### config.mk
export PLATFORM = asap7
export DESIGN_NAME = led_sig_ctrl
export DESIGN_NICKNAME = d
export VERILOG_FILES = /design/src/rtl/led_sig_ctrl.sv
export SDC_FILE = /design/constraint.sdc
export NUM_CORES = 1
export LEC_CHECK = 0
export BUFFER_PORTS_ARGS = -buffer_cell BUFx2_ASAP7_75t_R
export CAP_MARGIN = 10
export CORE_MARGIN = 1.5
export CORE_UTILIZATION = 50
export CORNER = BC
export DETAILED_ROUTE_END_ITERATION = 7
export HOLD_SLACK_MARGIN = 5.0
export PLACE_DENSITY_LB_ADDON = 0.3
export SYNTH_ARGS = -nofsm -noshare
export SYNTH_HDL_FRONTEND = slang
export SYNTH_SLANG_ARGS = --single-unit
export TNS_END_PERCENT = 100
### constraint.sdc
# times in ps, capacitances in fF
create_clock -name clk -period 275 [get_ports clk]
set_input_delay 55 -clock clk [delete_from_list [all_inputs] [get_ports clk]]
set_output_delay 55 -clock clk [all_outputs]
set_load 1 [all_outputs]
### src/rtl/led_sig_ctrl.sv
// LED sequencer: synchronises and debounces ext_sig, then drives a polarity-corrected LED in
// FOLLOW / TOGGLE / BLINK / OFF modes. Define LED_SIG_CTRL_DIM_EN to add PWM dimming (PWM_DUTY/16).
module led_sig_ctrl #(
    parameter bit          LED_ACTIVE_LOW    = 1'b1,
    parameter int unsigned DEBOUNCE_CYCLES   = 250000,
    parameter int unsigned BLINK_HALF_PERIOD = 6250000
`ifdef LED_SIG_CTRL_DIM_EN
    ,
    parameter logic [3:0]  PWM_DUTY          = 4'd4
`endif
) (
    input  logic       clk,
    input  logic       rst_n,
    input  logic       ext_sig,
    input  logic [1:0] mode,
    output logic       led,
    output logic       sync_out,
    output logic       edge_pulse
);

    localparam int unsigned DB_W = $clog2(DEBOUNCE_CYCLES + 1);
    localparam int unsigned BL_W = $clog2(BLINK_HALF_PERIOD + 1);

    localparam logic [1:0] M_FOLLOW = 2'd0;
    localparam logic [1:0] M_TOGGLE = 2'd1;
    localparam logic [1:0] M_BLINK  = 2'd2;
    localparam logic [1:0] M_OFF    = 2'd3;

    logic            s1_q, s2_q;
    logic            stable_q, stable_d;
    logic            prev_q;
    logic            edge_q, edge_d;
    logic            tog_q, tog_d;
    logic            phase_q, phase_d;
    logic            led_q, led_d;
    logic [DB_W-1:0] db_cnt_q, db_cnt_d;
    logic [BL_W-1:0] bl_cnt_q, bl_cnt_d;
    logic [1:0]      mode_q, mode_d;
    logic            entry_c, lvl_c, eff_c;

`ifdef LED_SIG_CTRL_DIM_EN
    logic [3:0]      pwm_q, pwm_d;
`endif

    // Next-state and LED level decode
    always_comb begin
        mode_d   = mode;
        entry_c  = (mode_d != mode_q);
        stable_d = stable_q;
        db_cnt_d = '0;
        tog_d    = tog_q;
        bl_cnt_d = bl_cnt_q;
        phase_d  = phase_q;
        lvl_c    = 1'b0;

        // Level must differ for DEBOUNCE_CYCLES consecutive cycles before it is accepted
        if (s2_q != stable_q) begin
            if (db_cnt_q == DB_W'(DEBOUNCE_CYCLES - 1)) begin
                stable_d = s2_q;
                db_cnt_d = '0;
            end else begin
                db_cnt_d = db_cnt_q + DB_W'(1);
            end
        end

        edge_d = stable_q & ~prev_q;

        case (mode_q)
            M_FOLLOW: lvl_c = stable_q;
            M_TOGGLE: begin
                lvl_c = tog_q;
                if (edge_q) begin
                    tog_d = ~tog_q;
                end
            end
            M_BLINK: begin
                lvl_c = stable_q & phase_q;
                if (!stable_q) begin
                    bl_cnt_d = '0;
                    phase_d  = 1'b1;
                end else if (bl_cnt_q == BL_W'(BLINK_HALF_PERIOD - 1)) begin
                    bl_cnt_d = '0;
                    phase_d  = ~phase_q;
                end else begin
                    bl_cnt_d = bl_cnt_q + BL_W'(1);
                end
            end
            M_OFF:    lvl_c = 1'b0;
            default:  lvl_c = 1'b0;
        endcase

        // Entry happens on the same edge mode_q takes the new value, so it overrides any update above
        if (entry_c && (mode_d == M_TOGGLE)) begin
            tog_d = 1'b0;
        end
        if (entry_c && (mode_d == M_BLINK)) begin
            bl_cnt_d = '0;
            phase_d  = 1'b1;
        end

`ifdef LED_SIG_CTRL_DIM_EN
        pwm_d = pwm_q + 4'd1;
        eff_c = lvl_c & (pwm_q < PWM_DUTY);
`else
        eff_c = lvl_c;
`endif
        led_d = eff_c ^ LED_ACTIVE_LOW;
    end

    always_ff @(posedge clk or negedge rst_n) begin
        if (!rst_n) begin
            s1_q     <= 1'b0;
            s2_q     <= 1'b0;
            stable_q <= 1'b0;
            prev_q   <= 1'b0;
            edge_q   <= 1'b0;
            db_cnt_q <= '0;
            tog_q    <= 1'b0;
            bl_cnt_q <= '0;
            phase_q  <= 1'b0;
            mode_q   <= M_FOLLOW;
            led_q    <= LED_ACTIVE_LOW;
`ifdef LED_SIG_CTRL_DIM_EN
            pwm_q    <= 4'd0;
`endif
        end else begin
            s1_q     <= ext_sig;
            s2_q     <= s1_q;
            stable_q <= stable_d;
            prev_q   <= stable_q;
            edge_q   <= edge_d;
            db_cnt_q <= db_cnt_d;
            tog_q    <= tog_d;
            bl_cnt_q <= bl_cnt_d;
            phase_q  <= phase_d;
            mode_q   <= mode_d;
            led_q    <= led_d;
`ifdef LED_SIG_CTRL_DIM_EN
            pwm_q    <= pwm_d;
`endif
        end
    end

    assign led        = led_q;
    assign sync_out   = stable_q;
    assign edge_pulse = edge_q;

endmodule
==> metrics.md, run 1 <==
| Metric | Value |
|---|---|
| Required @ worst endpoint | 304 ps |
| Clock latency on the worst-skew pair | 43 ps |
| Lkg Pwr | 19.1 nW |
| CTS H-tree depth | 2 |
| Routed Antenna Nets | 0 |
| DRT iter0 DRCs | 94 |
| Critical Path Fanout Max | 6 |
| Setup Fix Bufs, Post-CTS | 0 |
| CTS Buffer Depth | 2 |
| Die Ht | 11.7 um |
| Crit path max-delay family | simple AND/OR/NAND/NOR gates |
| CP Class | reg2reg |
| Peak supply drop | 3660 uV |
| Overall power | 0.000361 W |
| Main synth FF type | DFFASRHQNx1 |
| Clock slew at reported path FFs | 35 ps |
| Cell Area, Synth | 37.8 um2 |
| Crit-path slowest cell | DFFASRHQNx1 |
| Buf+Inv Stages, Crit Path | 1 |
| Yosys warnings | 1 |
| Num ports | 8 |
| Sequential Area | 19.3 um2 |
| Final worst path period share | 0.883 |
| Min Tclk post-route | 243 ps |
| Initial DRT Pass Iterations | 3 |
| Seq/Total Area, Yosys | 0.511 |
| Critical Path Source Type | flop |
| Relative slew slack | 0.792 |
| WP data arrival | 272 ps |
| Starting Density | 0.523 |
| Async set-or-reset flop fraction in the synthesized netlist | 1.00 |
| Nets | 311 |
| Worst Skew | 4.60 ps |
| WL M2 | 236 um |
| Pwr dens | 8400 nW/um2 |
| Synth Area per Inst | 0.154 um2 |
| Avg WL per Cell | 1.52 um |
| Fmax achieved | 4120 MHz |
| First-pass GRT wire length | 976 um |
| RSZ-0062 raised after global routing | false |
| Max Slew Vio Count | 0 |
| CTS sink cnt | 51 |
| Largest net degree at the start of global routing | 24 |
| Worst Tran Pin Value | 66.7 ps |
| Setup violators final | 0 |
| CTS tree | built |
| Routed vias/inst | 6.32 |
| Gr usage total | 0.0531 |
| Cell Rows | 31 |
| Slowest stage delay, CP | 59 ps |
| Synth cell types | 29 |
| Final core utilization | 0.593 |
| GRT overflow | 0 |
| Worst-path cell chain | OR5x2 -> OR4x1 -> BUFx3 -> OR3x4 -> NAND2x1 -> AND3x1 |
| Final wirelength | 561 um |
| Setup TNS | 0 ps |
| CTS Buf Count | 5 |
| Number of fill cells | 395 |
| Layout cell share with drive strength beyond 1 | 0.241 |
| Routed length on M3 | 279 um |
| IO buf count | 7 |
| Core Area | 72.3 um2 |
| Die width | 11.7 um |
| Vias in the first global route | 2187 |
| Ant diodes | 0 |
| Hold Crit Class | in2reg |
| DRC violations left | 0 |
| Mapped Cells | 245 |
| M4 wire length | 38 um |
| DP HPWL | 416 um |
| CP Capture Type | flop |
| Endpoints failing hold | 0 |
| Max cap viols | 0 |
| Run status | completed |
| Synthesis-to-finish area growth | 13.4% |
| Die area | 137 um2 |
| Multi-input logic area | 16.5 um2 |
| CTS root buf | BUFx2 |
| Vias post-DR | 2331 |
| RePlAce Congestion | 0.519 |
| Flops & latches, synth | 51 |
[synthesized netlist by cell type (3+ instances only)]
cell type | instances | area [um2]
INVx1 | 26 | 1.14
XNOR2x2 | 4 | 0.642
OA21x2 | 5 | 0.510
OR3x1 | 22 | 1.92
OR2x2 | 7 | 0.612
NOR3x1 | 3 | 0.481
XOR2x2 | 9 | 1.44
DFFASRHQNx1 | 51 | 19.3
OAI21x1 | 18 | 2.10
OA211x2 | 4 | 0.467
OR5x1 | 4 | 0.467
AND2x2 | 14 | 1.22
AND3x1 | 25 | 2.19
BUFx2 | 9 | 0.656
OR4x2 | 3 | 0.350
OR3x4 | 3 | 0.394
NAND2x1 | 10 | 0.875
OR4x1 | 15 | 1.53
[where the power goes]
| group | total [W] | internal (W) | switching [W] |
|---|---|---|---|
| registers | 0.000173 | 0.000168 | 0.00000538 |
| logic | 0.0000375 | 0.0000132 | 0.0000244 |
| clock network | 0.000150 | 0.0000555 | 0.0000941 |
[state kept, by name, indices dropped and copies added (netlist names)]
signal / cells
sync_out: 1
edge_pulse: 1
prev_q: 1
mode_q: 2
tog_q: 1
s1_q: 1
bl_cnt_q: 23
phase_q: 1
led: 1
db_cnt_q: 18
s2_q: 1
[stage by stage]
stage | setup slack, ps | cells | hold WS (ps) | instance area [um2]
after global placement | 40.1 | 360 | 31.1 | 42.1
after floorplan | 32.1 | 295 | 29.2 | 40.0
after global routing | 26.0 | 369 | 5.27 | 42.9
final | 32.1 | 369 | 8.41 | 42.9
after CTS | 32.8 | 368 | 7.02 | 42.8
after detailed placement | 36.9 | 360 | 31.1 | 42.1
[routing by layer]
layer | share of wire | vias to the layer above | global-route usage
M7 | 0 | - | 0
M5 | 0.012 | 0 | 0.0115
M4 | 0.068 | 9 | 0.0152
M6 | 0 | 0 | 0
M3 | 0.50 | 86 | 0.105
M1 | - | 913 | -
M2 | 0.42 | 1323 | 0.128
[final cells by class]
type	instances	share of cell area
Clock buffer	6	0.0139
Clock inverter	2	0.00408
Inverter	26	0.0265
Multi-Input combinational cell	157	0.385
Sequential cell	51	0.451
Tap cell	62	0.0421
Tie cell	51	0.0520
Timing Repair Buffer	14	0.0258
[logic make-up (layout without fill, tap and decap cells)]
kind of cell,after synthesis,count (layout),share of synthesized area
simple gates,111,111,0.282
flops,51,51,0.511
buf+inv,36,48,0.0513
compound gates,33,33,0.0994
xor+xnor,13,13,0.0551
other cells,1,51,0.00116
[what timing repair did]
item	in CTS	in global routing
hold endpoints to repair	0	1
hold buffers	0	1
resized for setup	0	0
[layout by cell type, fill, tap and decap left out, drive strengths merged]
| master | n |
|---|---|
| AND2 | 15 |
| AND3 | 26 |
| AO21 | 2 |
| AO22 | 1 |
| AOI21 | 2 |
| AOI22 | 1 |
| BUF | 20 |
| DFFASRHQN | 51 |
| INV | 28 |
| NAND2 | 10 |
| NAND3 | 1 |
| NOR2 | 1 |
| NOR3 | 3 |
| OA21 | 5 |
| OA211 | 4 |
| OAI21 | 18 |
| OR2 | 7 |
| OR3 | 25 |
| OR4 | 18 |
| OR5 | 5 |
| TIEHI | 51 |
| XNOR2 | 4 |
| XOR2 | 9 |
[path summary, 6_finish.rpt]
check / startpoint / to / slack [ps] / cells after the start
max in group asynchronous: rst_n / sync_out / 210 / 2
min in group asynchronous: rst_n / bl_cnt_q[6] / 12 / 1
min: mode[0] / mode_q[0] / 8 / 1
min reg2reg: s1_q / s2_q / 32 / 1
max reg2reg: db_cnt_q[1] / db_cnt_q[13] / 32 / 6
max: db_cnt_q[1] / db_cnt_q[13] / 32 / 6
Power figures use the tool's default switching activity.
==> run 2, diff against run 1 <==
--- a/config.mk
+++ b/config.mk
@@ -5,7 +5,7 @@
 export SDC_FILE = /design/constraint.sdc
 export NUM_CORES = 1
 export LEC_CHECK = 0
-export BUFFER_PORTS_ARGS = -buffer_cell BUFx2_ASAP7_75t_R
+export BUFFER_PORTS_ARGS = -buffer_cell BUFx3_ASAP7_75t_R
 export CAP_MARGIN = 10
 export CORE_MARGIN = 1.5
 export CORE_UTILIZATION = 50
==> run 2 against run 1 <==
  * Clock-buffer cell count rose by 1
  * Largest power group unchanged
  * Critical path type unchanged
  * Core utilization fell by 0.16 points
  * Largest cell class unchanged
  * Highest routed layer unchanged
  * Via count rose by 0.43%
==> metrics.md, run 2 (synthesized netlist as in run 1, its figures left out) <==
| Metric | Value |
|---|---|
| Run status | completed |
| Setup crit start | db_cnt_q[1] |
| Worst Tran Pin Value | 124 ps |
| Critical Path Fanout Max | 6 |
| Ant diodes | 0 |
| Final wirelength | 558 um |
| Die Ht | 11.7 um |
| Final core utilization | 0.592 |
| Clock latency on the worst-skew pair | 42 ps |
| Core Area | 72.3 um2 |
| R2r setup slk | 33 ps |
| Nets | 308 |
| Setup Fix Bufs, Post-CTS | 0 |
| CTS Buffer Depth | 2 |
| Avg WL per Cell | 1.52 um |
| DRT iter0 DRCs | 63 |
| Most frequent cells in the layout | DFFASRHQNx1 (51), TIEHIx1 (51), INVx1 (26), AND3x1 (25), OR3x1 (22) |
| Starting Density | 0.523 |
| CP Capture Type | flop |
| Lkg Pwr | 19.2 nW |
| Worst R2R End | db_cnt_q[13] |
| Critical Path Source Type | flop |
| Largest net degree at the start of global routing | 52 |
| Gr usage total | 0.0527 |
| Routed Antenna Nets | 0 |
| Max cap viols | 0 |
| Clock slew at reported path FFs | 32 ps |
| CTS sink cnt | 51 |
| Worst Skew | 4.33 ps |
| Vias post-DR | 2341 |
| Resized cells post-CTS | 0 |
| Final worst path period share | 0.880 |
| Endpoints failing hold | 0 |
| Min Tclk post-route | 242 ps |
| Routed vias/inst | 6.40 |
| FF-to-FF path depth | 6 |
| Layout cell share with drive strength beyond 1 | 0.234 |
| Pwr dens | 8390 nW/um2 |
| First-pass GRT wire length | 973 um |
| CTS tree | built |
| DP Area | 42.0 um2 |
| IO buf count | 7 |
| GRT overflow | 0 |
| Peak supply drop | 2700 uV |
| CP Class | reg2reg |
| Max Slew Vio Count | 0 |
| CTS Buf Count | 5 |
| DP HPWL | 398 um |
| Synthesis-to-finish area growth | 13.1% |
| Launching point of the worst reg2reg path | db_cnt_q[1] |
| Fmax achieved | 4130 MHz |
| M4 wire length | 36 um |
| Hold_buf cts | 0 |
| CTS root buf | BUFx2 |
| Placed cells | 358 |
| Fin area | 42.8 um2 |
| RSZ-0062 raised after global routing | false |
| Worst hold margin | 7.98 ps |
| Setup TNS | 0 ps |
| DRC violations left | 0 |
| Number of fill cells | 363 |
| Top reg by flops | bl_cnt_q |
| Hold Crit Depth | 1 |
| Cell Rows | 31 |
| Hold Crit Class | in2reg |
| WP data arrival | 270 ps |
| Required @ worst endpoint | 303 ps |
| Routed length on M3 | 280 um |
| Setup violators final | 0 |
| Max FFs per register | 23 |
| Die width | 11.7 um |
| RePlAce Congestion | 0.522 |
| Relative slew slack | 0.613 |
| Vias in the first global route | 2235 |
| Crit path to | db_cnt_q[13] |
| Non-Filler Instances | 366 |
| Num ports | 8 |
| Die area | 137 um2 |
| Initial DRT Pass Iterations | 3 |
| Largest regs | bl_cnt_q x23, db_cnt_q x18, mode_q x2 |
| WL M2 | 233 um |
| CTS H-tree depth | 2 |
run 2: cell types whose count changed in the layout (fill, tap and decap cells not counted), sizes merged:
cell and delta:
BUF -2, INV -1
run 2: critical path, cell delays in order (launching register included):
cell and delay (ps):
DFFASRHQNx1 58, OR5x2 51, OR4x1 36, BUFx3 21, OR3x4 34, NAND2x1 9, AND3x1 18
run 2: per-stage QoR:
| step | total power [W] | worst slack [ps] |
|---|---|---|
| finish | 0.000359 | 33.0 |
| global route | 0.000371 | 26.1 |
| CTS | 0.000360 | 33.5 |
| detailed placement | 0.000215 | 38.1 |
| global placement | 0.000215 | 40.1 |
| floorplan | 0.000206 | 32.1 |
run 2: worst min path at each step:
stage,to,startpoint
final,s1_q,ext_sig
after global placement,s2_q,s1_q
after detailed placement,s2_q,s1_q
after global routing,s1_q,ext_sig
after floorplan,led,rst_n
after CTS,s1_q,ext_sig
run 2: per-layer routing:
metal,track usage,up-vias,share of wire
M1,-,907,-
M2,0.127,1332,0.42
M6,0,0,0
M7,0,-,0
M3,0.104,94,0.50
M4,0.0137,8,0.065
M5,0.0115,0,0.014
run 2: cell type report:
class	instances	area, um2	share of cell area
timing repair buffer	11	0.962	0.0225
clock inverter	1	0.0875	0.00204
multi-input combinational	157	16.5	0.386
inverter	26	1.14	0.0266
tie	51	2.23	0.0521
clock buffer	7	0.714	0.0167
sequential	51	19.3	0.452
tap	62	1.81	0.0422
run 2: power breakdown:
group	leakage, nW	internal, W	switching, W
Combinational	13.4	0.0000127	0.0000241
Clock	0.587	0.0000603	0.0000885
Sequential	5.24	0.000168	0.00000533
